==> src/rtl/cpu_pkg.sv <==
// Shared core-side definitions: instruction-memory geometry and loader FSM states.
package cpu_pkg;

  typedef enum logic [1:0] {
    IDLE  = 2'd0,
    LOAD  = 2'd1,
    FLUSH = 2'd2,
    RUN   = 2'd3
  } loader_state_t;

  localparam int IMEM_ADDR_W = 12;
  localparam int IMEM_DEPTH  = 4096;

endpackage

==> src/rtl/imem_loader.sv <==
// Streams words into instruction RAM from address 0 (zero-latency write, 1 word/cycle) with the core held in reset.
// s_ready is high only while loading; the core is released HOLD_CYCLES after the last write.
module imem_loader
  import cpu_pkg::*;
#(
  parameter int ADDR_W      = IMEM_ADDR_W,
  parameter int DEPTH       = IMEM_DEPTH,
  parameter int HOLD_CYCLES = 2
) (
  input  logic              clk,
  input  logic              rst,
  input  logic              load_start,
  input  logic [ADDR_W:0]   load_len,
  input  logic              s_valid,
  input  logic [31:0]       s_data,
  output logic              s_ready,
  output logic              mem_we,
  output logic [ADDR_W-1:0] mem_addr,
  output logic [31:0]       mem_wdata,
  output logic              cpu_rst_n,
  output logic              busy,
  output logic              done,
  output logic              err
);

  localparam int              HOLD_W    = $clog2(HOLD_CYCLES + 1);
  localparam logic [ADDR_W:0] DEPTH_L   = (ADDR_W + 1)'(DEPTH);
  localparam logic [HOLD_W-1:0] HOLD_INIT = HOLD_W'(HOLD_CYCLES - 1);

  loader_state_t     state_q, state_d;
  logic [ADDR_W-1:0] cnt_q, cnt_d;
  logic [ADDR_W:0]   len_q, len_d;
  logic [HOLD_W-1:0] hold_q, hold_d;
  logic              done_q, done_d;
  logic              err_q, err_d;

  logic len_bad;
  logic len_zero;
  logic last_word;

  always_ff @(posedge clk or posedge rst) begin
    if (rst) begin
      state_q <= IDLE;
      cnt_q   <= '0;
      len_q   <= '0;
      hold_q  <= '0;
      done_q  <= 1'b0;
      err_q   <= 1'b0;
    end else begin
      state_q <= state_d;
      cnt_q   <= cnt_d;
      len_q   <= len_d;
      hold_q  <= hold_d;
      done_q  <= done_d;
      err_q   <= err_d;
    end
  end

  always_comb begin
    state_d   = state_q;
    cnt_d     = cnt_q;
    len_d     = len_q;
    hold_d    = hold_q;
    done_d    = 1'b0;
    err_d     = 1'b0;
    len_bad   = (load_len > DEPTH_L);
    len_zero  = (load_len == '0);
    last_word = ({1'b0, cnt_q} == (len_q - 1'b1));

    case (state_q)
      IDLE, RUN: begin
        if (load_start) begin
          if (len_bad) begin
            err_d = 1'b1;
          end else if (len_zero) begin
            state_d = FLUSH;
            hold_d  = HOLD_INIT;
          end else begin
            state_d = LOAD;
            len_d   = load_len;
            cnt_d   = '0;
          end
        end
      end
      LOAD: begin
        // The counter is frozen on the final word so len == DEPTH never wraps it.
        if (mem_we) begin
          if (last_word) begin
            state_d = FLUSH;
            hold_d  = HOLD_INIT;
          end else begin
            cnt_d = cnt_q + 1'b1;
          end
        end
      end
      FLUSH: begin
        if (hold_q == '0) begin
          state_d = RUN;
          done_d  = 1'b1;
        end else begin
          hold_d = hold_q - 1'b1;
        end
      end
      default: state_d = IDLE;
    endcase
  end

  always_comb begin
    s_ready   = 1'b0;
    cpu_rst_n = 1'b0;
    busy      = 1'b0;
    case (state_q)
      LOAD: begin
        s_ready = 1'b1;
        busy    = 1'b1;
      end
      FLUSH:   busy      = 1'b1;
      RUN:     cpu_rst_n = 1'b1;
      default: ;
    endcase
    mem_we    = s_valid && s_ready;
    mem_addr  = cnt_q;
    mem_wdata = s_data;
    done      = done_q;
    err       = err_q;
  end

endmodule

==> config.mk <==
export PLATFORM = ihp-sg13g2
export DESIGN_NAME = imem_loader
export DESIGN_NICKNAME = d
export VERILOG_FILES = /design/src/rtl/cpu_pkg.sv /design/src/rtl/imem_loader.sv
export SDC_FILE = /design/constraint.sdc
export NUM_CORES = 1
export LEC_CHECK = 0
export BUFFER_PORTS_ARGS = -buffer_cell sg13g2_buf_4
export CORE_MARGIN = 35
export CORE_UTILIZATION = 54
export DETAILED_ROUTE_END_ITERATION = 8
export GPL_TIMING_DRIVEN = 0
export PLACE_DENSITY_LB_ADDON = 0.1
export RECOVER_POWER = 25
export SETUP_SLACK_MARGIN = 0.4
export SLEW_MARGIN = 20
export SYNTH_ARGS = -nofsm -noshare
export SYNTH_HDL_FRONTEND = slang
export SYNTH_SLANG_ARGS = --single-unit
export TNS_END_PERCENT = 100
==> constraint.sdc <==
create_clock -name clk -period 2.38 [get_ports clk]
set_input_delay 0.476 -clock clk [delete_from_list [all_inputs] [get_ports clk]]
set_output_delay 0.476 -clock clk [all_outputs]
set_load 0.005 [all_outputs]
# After elaboration in Yosys (flattened, before gate mapping)
# Cells that the tools add are included.
# classes
shift	0
muxes	28
n_bitwise	2
eq_ne	13
n_mul	0
reduce_logical	11
n_addsub	3
n_div	0
n_lt_le_gt_ge	1
# op_table
op	n
12-bit two-way mux	5
2-bit two-way mux	12
12-bit case mux with 2 select lines	1
2-bit inequality test, second input constant	9
12-bit by 13-bit equality test with 1-bit output	1
13-bit > comparator, second input constant	1
13-bit zero test	1
13-bit by 1-bit subtractor with 13-bit output, second input constant	1
12-bit by 1-bit adder with 12-bit output, second input constant	1
2-bit case mux with 3 select lines	2
6-bit AND reduction	2
1-bit two-way mux	8
5-bit AND reduction	1
2-bit equality test, second input constant	2
2-bit zero test	2
4-bit AND reduction	1
2-bit OR reduction	2
2-bit by 1-bit equality test with 1-bit output, second input constant	1
1-bit inverter	2
2-bit nonzero test	1
2-bit by 1-bit subtractor with 2-bit output, second input constant	1
1-bit logical AND	1
# totals
mem_count	0
inputBits	49
rom_bits	0
register_bits	31
latch_bits	0
mem_bits_rw	0
output_inout_bits	50

# Longest topological paths before layout
# Gate-level depths: netlist (run 1).
# logic_depth
word_depth	5
depth_mapped	8
depth_no_buf	7

# Least setup slack after synthesis (run 1)
# OpenSTA, ideal clock, no wires.
# synth_timing
path_kind	input port to flip-flop
start	input load_len[2]
end	register cnt_q[0] (netlist: mem_addr[0])
n_path_buf	1
cell_stages	8
slack_ns	0.717
required_time_ns	2.257
setup_ns	0.123
t_arrival_ns	1.540
cell_sequence	nor4_1 nand3_1 xnor2_1 nor2_1 and2_1 buf_1 a21oi_2 mux2_2
# synth_via
elab_chain_cells	3
elab_cells_between_ends	5
# synth_lines
item	line	text
start: declaration	imem_loader.sv:13	input logic [ADDR_W:0] load_len,
13-bit > comparator / 13-bit zero test (equally long branches)	imem_loader.sv:66, imem_loader.sv:67	
2-bit inequality test (no line)	n/a	
6-bit AND reduction (no line) (*)	n/a	
end signal: assignment	imem_loader.sv:51	cnt_q <= cnt_d;
end: declaration	imem_loader.sv:31	logic [ADDR_W-1:0] cnt_q, cnt_d;
# Mark *: on every way between the ends. The rest lies on a longest branch, timed or not.
# A chain may end at the register's enable or synchronous reset.

# Final worst setup path (run 1)
# layout_timing
start	register len_q[0]
end	register cnt_q[5] (netlist: mem_addr[5])
# layout_via
elab_chain_cells	4
# layout_lines
item	line	text
start: declaration	imem_loader.sv:32	logic [ADDR_W:0] len_q, len_d;
start signal: assignment	imem_loader.sv:52	len_q <= len_d;
13-bit by 1-bit subtractor with 13-bit output	imem_loader.sv:68	last_word = ({1'b0, cnt_q} == (len_q - 1'b1));
12-bit by 13-bit equality test with 1-bit output	imem_loader.sv:68	
2-bit inequality test (no line)	n/a	
6-bit AND reduction (no line)	n/a	
# Every way passes these cells.

==> results of run 1 <==
## sequential cells by signal, summed over array words and instances, names as in the netlist
register / count
len_q: 13
mem_addr: 12
hold_q: 2
state_q: 2
done: 1
err: 1
## cell usage in the layout (no fill, tap or decap), types with 2 or more instances in the layout
cell	Yosys	layout
buf_4	0	74
buf_1	36	45
dfrbpq_1	31	31
inv_1	18	19
mux2_1	16	16
nand3_1	14	14
o21ai_1	14	14
a21o_1	12	12
nor2_1	13	11
nand4_1	11	11
nand2_1	9	9
nor3_1	8	8
a221oi_1	8	8
nand3b_1	6	6
nand2b_1	6	6
and2_1	6	6
xnor2_1	5	5
and3_1	4	4
a22oi_1	4	4
nor4_1	4	4
nor2b_1	4	4
or4_1	4	4
or2_1	3	3
xor2_1	3	3
and4_1	3	3
nor3_2	2	2
nor2_2	0	2
## per-stage QoR
| step | util (%) | instance area (µm²) | std cells | setup WS (ps) | hold slack [ps] |
|---|---|---|---|---|---|
| global placement | 71.4 | 4730 | 315 | 189 | 279 |
| finish | 74.5 | 4940 | 334 | 557 | 294 |
| global route | 74.5 | 4940 | 334 | 448 | 306 |
| floorplan | - | 3770 | 249 | 717 | 264 |
| CTS | 74.4 | 4930 | 334 | 439 | 294 |
| detailed placement | 72.4 | 4800 | 324 | 209 | 286 |
## power by group
group	total [mW]	internal, mW	switching (mW)
logic	0.926	0.510	0.416
registers	1.16	0.985	0.177
clock network	0.262	0.139	0.122
total	2.35	1.63	0.715
## path summary, 6_finish.rpt
path	from	endpoint	slack, ps
max	len_q[0]	mem_addr[5]	560
min	hold_q[1]	hold_q[1]	290
max reg2reg	len_q[0]	mem_addr[5]	560
min reg2reg	hold_q[1]	hold_q[1]	290
max in group asynchronous	rst	done	1350
min in group asynchronous	rst	mem_addr[7]	970
## worst max-delay path, cell delays in order (launching register included)
cell and delay [ps]:
dfrbpq_1 220, nor3_2 250, nand3_1 200, or4_1 220, nand4_1 80, and4_1 220
buf_2 120, buf_1 180, o21ai_1 100, a21o_1 120
## routing by layer
layer | up-vias | share of wire (%) | global-route usage [%] | wire length, µm
Metal3 | 52 | 49 | 10.4 | 5160
Metal5 | - | 0.24 | 0 | 25
Metal4 | 2 | 2.9 | 0 | 305
Metal2 | 909 | 48 | 13.8 | 5080
Metal1 | 1063 | - | - | -
## logic make-up after synthesis
family	after synthesis	synth area share [%]
xor gates and xnor gates	8	3.08
and+or+nand+nor	98	25.7
DFF	31	40.2
buffers and inverters	55	9.76
muxes	18	9.23
AOI/OAI and AO/OA	39	12.0
## cell type report
type | count | area share [%]
sequential | 31 | 30.7
clock buffer | 9 | 2.64
clock inverter | 1 | 0.110
multi-input combinational | 163 | 38.3
timing repair buffer | 75 | 20.7
inverter | 18 | 1.98
buffer | 37 | 5.47
## repair_timing
action / CTS / global route
hold endpoints to repair: 0 / 0
setup endpoints to repair: 0 / 16
resized for setup: 0 / 2
==> results.sh, run 1 <==
export IMPL_drt_wl_total_um=10600
export IMPL_ant_nets=0
export IMPL_final_setup_tns_ps=0
export IMPL_fmax_mhz=548
export IMPL_outcome="complete, no violations"
export IMPL_startpoint_type="flip-flop"
export IMPL_fin_crit_sh_pct=76.6
export IMPL_grt_use_total_pct=5.97
export IMPL_cts_buffer_depth=2
export IMPL_ys_seq_area_share_pct=40.2
export IMPL_clockRootBuffer="buf_4"
export IMPL_area_growth_pct=30.9
export IMPL_avgViaCountPerCell=6.07
export IMPL_drv_fanout=0
export IMPL_initial_core_util_pct=56.9
export IMPL_yosysTopAreaCell="dfrbpq_1"
export IMPL_rows=21
export IMPL_yosys_warnings=1
export IMPL_numCtsBuffers=9
export IMPL_critPathMaxFanout=8
export IMPL_postCtsSetupBuffers=0
export IMPL_antenna_found_initial=0
export IMPL_cts_tree="done"
export IMPL_drc=0
export IMPL_cts_sinks=31
export IMPL_numPortBuffers=66
export IMPL_die_x_um=154
export IMPL_slew_viol_final=0
export IMPL_gp_congestion=0.590
export IMPL_vdd_ir_drop_max_uv=17100
export IMPL_arrival_ps=1940
export IMPL_synth_top_area_share_pct=40.2
export IMPL_drive_gt1_share_pct=24.3
export IMPL_finClkSkew_ps=9.39
export IMPL_p_total_mw=2.35
export IMPL_htreeDepth=3
export IMPL_coreArea_um2=6630
export IMPL_nNetsFinal=384
export IMPL_reg2regPathDepth=9
export IMPL_grt_pass1_wl_um=15400
export IMPL_synth_cell_types=30
export IMPL_dr_pass1_iters=4
export IMPL_ys_ff_latch=31
export IMPL_rsz0062_at_grt="no"
export IMPL_syn_area_um2=3770
export IMPL_setup_violations=0
export IMPL_path_clk_slew_ps=40
export IMPL_p_per_area_nw_per_um2=475
export IMPL_postSynthAreaPerCell_um2=15.2
export IMPL_grt_pass1_vias=2059
export IMPL_io_pins=99
export IMPL_endpoint_kind="flip-flop"
export IMPL_dieArea_um2=23600
export IMPL_synth_most_common_cell="buf_1"
export IMPL_hp_class="flip-flop to flip-flop"
export IMPL_wl_per_cell_um=31.7
export IMPL_synth_flop_cell="dfrbpq_1"
export IMPL_regArea_um2=1520
export IMPL_worst_slew_pin_transition_ps=336
export IMPL_vias=2026
export IMPL_multi_input_area_um2=1890
export IMPL_grt_max_degree=9
export IMPL_cts_hold_buf=0
export IMPL_required_ps=2490
export IMPL_nFillCells=312
export IMPL_path_class="flip-flop to flip-flop"
export IMPL_tapCellCount=0
export IMPL_max_cap_viol_count=0
export IMPL_static_leakage_power_nw=141
export IMPL_yosys_top_cells_count="36 x buf_1, 31 x dfrbpq_1, 18 x inv_1, 16 x mux2_1"
export IMPL_relSlewSlack_pct=86.6
export IMPL_finalHoldViolCount=0
export IMPL_syn_instance_count=249
export IMPL_fin_crit_ps=1820
export IMPL_min_delay_path_depth=2
export IMPL_diodes=0
export IMPL_synth_area_leaders="dfrbpq_1 40%, mux2_1 7.7%, buf_1 6.9%"
export IMPL_overflow=0
export IMPL_fp_dieH_um=154
export IMPL_hpwl_um=9080
export IMPL_insertion_delay_ps=220
export IMPL_syn_nets=298
export IMPL_drt_initial_drc_count=103
Power figures use the tool's default switching activity.
==> inputs of run 2 (changes only) <==
--- a/config.mk
+++ b/config.mk
@@ -7,7 +7,7 @@
 export LEC_CHECK = 0
 export BUFFER_PORTS_ARGS = -buffer_cell sg13g2_buf_4
 export CORE_MARGIN = 35
-export CORE_UTILIZATION = 54
+export CORE_UTILIZATION = 50
 export DETAILED_ROUTE_END_ITERATION = 8
 export GPL_TIMING_DRIVEN = 0
 export PLACE_DENSITY_LB_ADDON = 0.1
==> constraint.sdc (replaced) <==
create_clock -name clk -period 1.88 [get_ports clk]
set_input_delay 0.376 -clock clk [delete_from_list [all_inputs] [get_ports clk]]
set_output_delay 0.376 -clock clk [all_outputs]
set_load 0.005 [all_outputs]
==> run 2 against run 1 <==
Count of clock-buffer cells in the layout unchanged; sequential cell count unchanged; sequential share of layout area down 1.7 points; maximum frequency up 13%; clock skew up 1.1 ps; sequential power up 27%; worst setup slack worse by 290 ps; critical path depth unchanged; die area up 4.3%; wire length up 7.4%; core utilization down 1.4 points; first-iteration DRC count up 17%; largest cell class unchanged; highest routed layer unchanged.
==> results.sh, run 2 (synthesis results as in run 1) <==
export IMPL_outcome="complete, no violations"
export IMPL_wl_metal3_um=5610
export IMPL_hp_class="flip-flop to flip-flop"
export IMPL_required_ps=1980
export IMPL_grt_use_total_pct=6.15
export IMPL_pwr_share_seq_pct=47.7
export IMPL_cts_sinks=31
export IMPL_numPortBuffers=66
export IMPL_clockRootBuffer="buf_4"
export IMPL_rsz0062_at_grt="yes"
export IMPL_wl_per_cell_um=31.7
export IMPL_tapCellCount=0
export IMPL_drive_gt1_share_pct=27.1
export IMPL_pwr_share_clk_pct=10.8
export IMPL_instances_no_fill=358
export IMPL_hpwl_um=9150
export IMPL_mostFrequentLayoutCell="buf_4"
export IMPL_grt_pass1_wl_um=16200
export IMPL_drt_initial_drc_count=121
export IMPL_worst_slew_pin_transition_ps=262
export IMPL_drv_fanout=0
export IMPL_cts_tree="done"
export IMPL_multi_input_area_um2=1920
export IMPL_largest_reg_flops=13
export IMPL_grt_pass1_vias=2211
export IMPL_metal2_length_um=5190
export IMPL_fin_area_um2=5250
export IMPL_vdd_ir_drop_max_uv=5010
export IMPL_cts_hold_buf=0
export IMPL_cts_buffer_depth=2
export IMPL_die_x_um=157
export IMPL_finalHoldViolCount=0
export IMPL_vias=2135
export IMPL_htreeDepth=3
export IMPL_drc=0
export IMPL_regArea_um2=1530
export IMPL_avgViaCountPerCell=5.96
export IMPL_grt_max_degree=9
export IMPL_startpoint_type="flip-flop"
export IMPL_path_class="flip-flop to flip-flop"
export IMPL_gp_congestion=0.605
export IMPL_diodes=0
export IMPL_drt_wl_total_um=11400
export IMPL_p_per_area_nw_per_um2=588
export IMPL_metal4_length_um=535
export IMPL_slew_viol_final=0
export IMPL_initial_core_util_pct=52.5
export IMPL_regMostFlops="len_q"
export IMPL_antenna_found_initial=0
export IMPL_io_pins=99
export IMPL_max_cap_viol_count=0
export IMPL_setup_violations=0
export IMPL_layout_common_cells="73 x buf_4, 60 x buf_1, 27 x dfrbpq_1"
export IMPL_nFillCells=338
export IMPL_area_growth_pct=39.1
export IMPL_arrival_ps=1710
export IMPL_placed_cells=324
export IMPL_switchingPower_mw=0.953
export IMPL_dieArea_um2=24600
export IMPL_path_clk_slew_ps=40
export IMPL_intPower_mw=2.13
export IMPL_finClkSkew_ps=10.5
export IMPL_ant_nets=0
export IMPL_endpoint_kind="flip-flop"
export IMPL_placed_cell_area_um2=4800
export IMPL_fmax_mhz=621
export IMPL_static_leakage_power_nw=158
export IMPL_overflow=0
export IMPL_rows=22
export IMPL_nNetsFinal=408
export IMPL_numCtsBuffers=9
export IMPL_dr_pass1_iters=4
export IMPL_fin_crit_sh_pct=85.7
export IMPL_combPwrFrac_pct=41.5
export IMPL_insertion_delay_ps=220
export IMPL_top_layer="Metal5"
export IMPL_swShare_pct=30.9
export IMPL_coreArea_um2=7190
export IMPL_critPathMaxFanout=6
export IMPL_relSlewSlack_pct=89.5
export IMPL_fin_crit_ps=1610
export IMPL_fp_dieH_um=157
## run 2: what timing repair did
item,CTS,global route
pin swaps,21,10
endpoints found under the hold margin,0,0
setup buffers,21,3
setup endpoints to repair,30,25
gates resized for setup,16,5
## run 2: layout make-up
class / instances / share of cell area, %
buffer: 37 / 5.46
multi-input combinational: 163 / 36.6
clock inverter: 1 / 0.104
sequential: 31 / 29.1
inverter: 18 / 1.90
timing repair buffer: 99 / 24.4
clock buffer: 9 / 2.49
## run 2: worst max-delay path, stage by stage (launching register included)
cell and delay (ps):
dfrbpq_2 190, nor3_2 190, buf_2 150, nand3b_1 110, a21o_1 140, a22oi_1 100, and4_1 230, buf_2 110
nand2_2 80, mux4_1 200
## run 2: path summary, 6_finish.rpt
| kind | from | endpoint | slack (ps) | depth (start not counted) |
|---|---|---|---|---|
| max in group asynchronous | rst | done | 640 | 5 |
| min in group asynchronous | rst | hold_q[1] | 680 | 3 |
| worst min register to register | hold_q[1] | hold_q[1] | 300 | 2 |
| worst max register to register | len_q[1] | state_q[0] | 270 | 9 |
| worst min-delay path | hold_q[1] | hold_q[1] | 300 | 2 |
| worst max-delay path | len_q[1] | state_q[0] | 270 | 9 |
## run 2: power by group through the flow
| stage | clock network [mW] | logic [mW] | registers (mW) |
|---|---|---|---|
| final | 0.332 | 1.28 | 1.47 |
| after global routing | 0.368 | 1.41 | 1.50 |
| after CTS | 0.339 | 1.26 | 1.47 |
| after detailed placement | 0 | 1.17 | 1.48 |
| after global placement | 0 | 1.13 | 1.48 |
| after floorplan | 0 | 0.767 | 1.42 |
## run 2: stage by stage
stage	hold slack, ps	setup TNS (ps)	utilization [%]	setup slack, ps	total power [mW]
after detailed placement	291	-326	66.8	-51.4	2.65
after global placement	288	0	65.9	46.2	2.61
final	305	0	73.1	269	3.09
after CTS	303	0	72.5	331	3.06
after global routing	297	0	73.1	188	3.27
after floorplan	264	0	-	425	2.18
## run 2: metal layers
metal,global-route usage [%],vias to the layer above
Metal4,0.0547,2
Metal5,0,-
Metal2,14.2,939
Metal1,-,1106
Metal3,10.7,88
==> inputs of run 3 (changes only) <==
--- a/config.mk
+++ b/config.mk
@@ -13,6 +13,7 @@
 export PLACE_DENSITY_LB_ADDON = 0.1
 export RECOVER_POWER = 25
 export SETUP_SLACK_MARGIN = 0.4
+export SKIP_CTS_REPAIR_TIMING = 1
 export SLEW_MARGIN = 20
 export SYNTH_ARGS = -nofsm -noshare
 export SYNTH_HDL_FRONTEND = slang
==> constraint.sdc (replaced) <==
create_clock -name clk -period 1.88 [get_ports clk]
set_input_delay 0.282 -clock clk [delete_from_list [all_inputs] [get_ports clk]]
set_output_delay 0.282 -clock clk [all_outputs]
set_load 0.005 [all_outputs]
==> run 3 against run 2 <==
Power up 1.2%; sequential power about the same; wire length up 1.4%; via count up 2.8%; largest cell class unchanged; critical endpoint is now mem_addr[0]; combinational power is essentially flat; die area unchanged; sequential share of layout area down 0.36 points; non-clock buffer count up 11; core utilization is 0.91 points higher; sequential cell count unchanged; clock power barely moved.
==> results.sh, run 3 (synthesis results as in run 1) <==
export IMPL_outcome="complete, no violations"
export IMPL_use_metal4_pct=0
export IMPL_fin_crit_sh_pct=89.3
export IMPL_fp_dieH_um=157
export IMPL_gp_congestion=0.602
export IMPL_coreArea_um2=7190
export IMPL_grt_pass1_wl_um=15500
export IMPL_initial_core_util_pct=52.5
export IMPL_numCtsBuffers=9
export IMPL_hp_class="primary input to flip-flop"
export IMPL_startpoint_type="flip-flop"
export IMPL_largest_reg_flops=13
export IMPL_nFillCells=320
export IMPL_diodes=0
export IMPL_dr_pass1_iters=4
export IMPL_overflow=0
export IMPL_finClkSkew_ps=5.77
export IMPL_vdd_ir_drop_max_uv=4850
export IMPL_nNetsFinal=419
export IMPL_grt_max_degree=9
export IMPL_numPortBuffers=66
export IMPL_pwr_share_seq_pct=47.3
export IMPL_die_x_um=157
export IMPL_vias=2195
export IMPL_endpoint_kind="flip-flop"
export IMPL_setup_violations=0
export IMPL_path_clk_slew_ps=40
export IMPL_regMostFlops="len_q"
export IMPL_top_usage_layer="Metal2"
export IMPL_switchingPower_mw=0.978
export IMPL_hpwl_um=9140
export IMPL_required_ps=1980
export IMPL_gr_usage_metal3_pct=10.3
export IMPL_io_pins=99
export IMPL_static_leakage_power_nw=157
export IMPL_intPower_mw=2.14
export IMPL_rsz0062_at_grt="yes"
export IMPL_drc=0
export IMPL_rows=22
export IMPL_r2r_start="len_q[2]"
export IMPL_r2r_end="mem_addr[0]"
export IMPL_combPwrFrac_pct=42.1
export IMPL_slew_viol_final=0
export IMPL_fin_crit_ps=1680
export IMPL_fin_hold_ws_ps=223
export IMPL_drive_gt1_share_pct=21.4
export IMPL_finalWorstSetupSlack_ps=201
export IMPL_finalHoldViolCount=0
export IMPL_ant_nets=0
export IMPL_htreeDepth=3
export IMPL_insertion_delay_ps=230
export IMPL_fmax_mhz=596
export IMPL_reg2regPathDepth=9
export IMPL_hp_start="load_start"
export IMPL_min_delay_path_depth=2
export IMPL_drt_wl_total_um=11500
export IMPL_max_cap_viol_count=0
export IMPL_path_class="flip-flop to flip-flop"
export IMPL_worst_slew_pin_transition_ps=282
export IMPL_grt_pass1_vias=2082
export IMPL_cts_tree="done"
export IMPL_pwr_share_clk_pct=10.7
export IMPL_drt_initial_drc_count=171
export IMPL_use_metal2_pct=13.7
export IMPL_layout_common_cells="75 x buf_1, 57 x buf_4, 27 x dfrbpq_1"
export IMPL_relSlewSlack_pct=88.8
export IMPL_cts_sinks=31
export IMPL_tapCellCount=0
export IMPL_critPathMaxFanout=7
export IMPL_p_per_area_nw_per_um2=587
export IMPL_antenna_found_initial=0
export IMPL_grt_use_total_pct=5.92
export IMPL_reg2reg_slack_ps=200
export IMPL_pre_cts_ws_ps=-107
export IMPL_fin_area_um2=5320
export IMPL_cts_buffer_depth=2
export IMPL_avgViaCountPerCell=5.95
export IMPL_mostFrequentLayoutCell="buf_1"
export IMPL_p_total_mw=3.12
export IMPL_area_growth_pct=40.9
export IMPL_drv_fanout=0
export IMPL_arrival_ps=1780
export IMPL_dieArea_um2=24600
export IMPL_clockRootBuffer="buf_4"
export IMPL_wl_per_cell_um=31.2
export IMPL_swShare_pct=31.3
export IMPL_min_to="err"
export IMPL_placed_cell_area_um2=4800
## run 3: cell types whose count changed in the layout (fill, tap and decap cells not counted), sizes merged
cell,previous run,this run
buf,140,137
dlygate4sd2,5,19
## run 3: how the worst max path moves through the flow
stage | from | depth (start not counted) | end
detailed placement | load_len[5] | 9 | len_q[7]
global route | len_q[2] | 9 | mem_addr[9]
CTS | len_q[0] | 9 | mem_addr[2]
global placement | load_len[5] | 9 | mem_addr[0]
finish | len_q[2] | 9 | mem_addr[0]
floorplan | load_len[2] | 8 | mem_addr[0]
## run 3: routing by layer
layer / vias to the layer above / routed length [µm]
Metal2: 991 / 5580
Metal3: 70 / 5610
Metal1: 1134 / -
Metal4: 0 / 331
Metal5: - / 0
## run 3: metrics by stage
stage	utilization, %	setup TNS, ps	cells
after detailed placement	66.9	-1240	325
after floorplan	-	0	249
final	74.0	0	369
after CTS	68.8	0	335
after global routing	74.0	0	369
after global placement	65.9	-49.1	315
## run 3: cell type report
cell class | instances | area (µm²) | area share [%]
sequential | 31 | 1530 | 28.7
clock inverter | 1 | 5.44 | 0.102
timing repair buffer | 110 | 1340 | 25.2
buffer | 37 | 287 | 5.39
clock buffer | 9 | 131 | 2.46
multi-input combinational | 163 | 1930 | 36.3
inverter | 18 | 98.0 | 1.84
## run 3: worst max-delay path, cell delays in order, from the launching register on
cell      delay, ps
dfrbpq_2        200
nor3_2          220
xnor2_1         140
nand3b_1        100
a221oi_1        200
buf_1           120
nand4_1         140
buf_4           130
a21oi_2         160
mux2_2          150
## run 3: power by group through the flow
stage	logic (mW)	registers (mW)	clock network, mW
2_1_floorplan	0.766	1.42	0
3_3_place_gp	1.13	1.48	0
3_5_place_dp	1.18	1.48	0
4_1_cts	1.19	1.47	0.341
5_1_grt	1.43	1.50	0.372
6_report	1.31	1.48	0.334
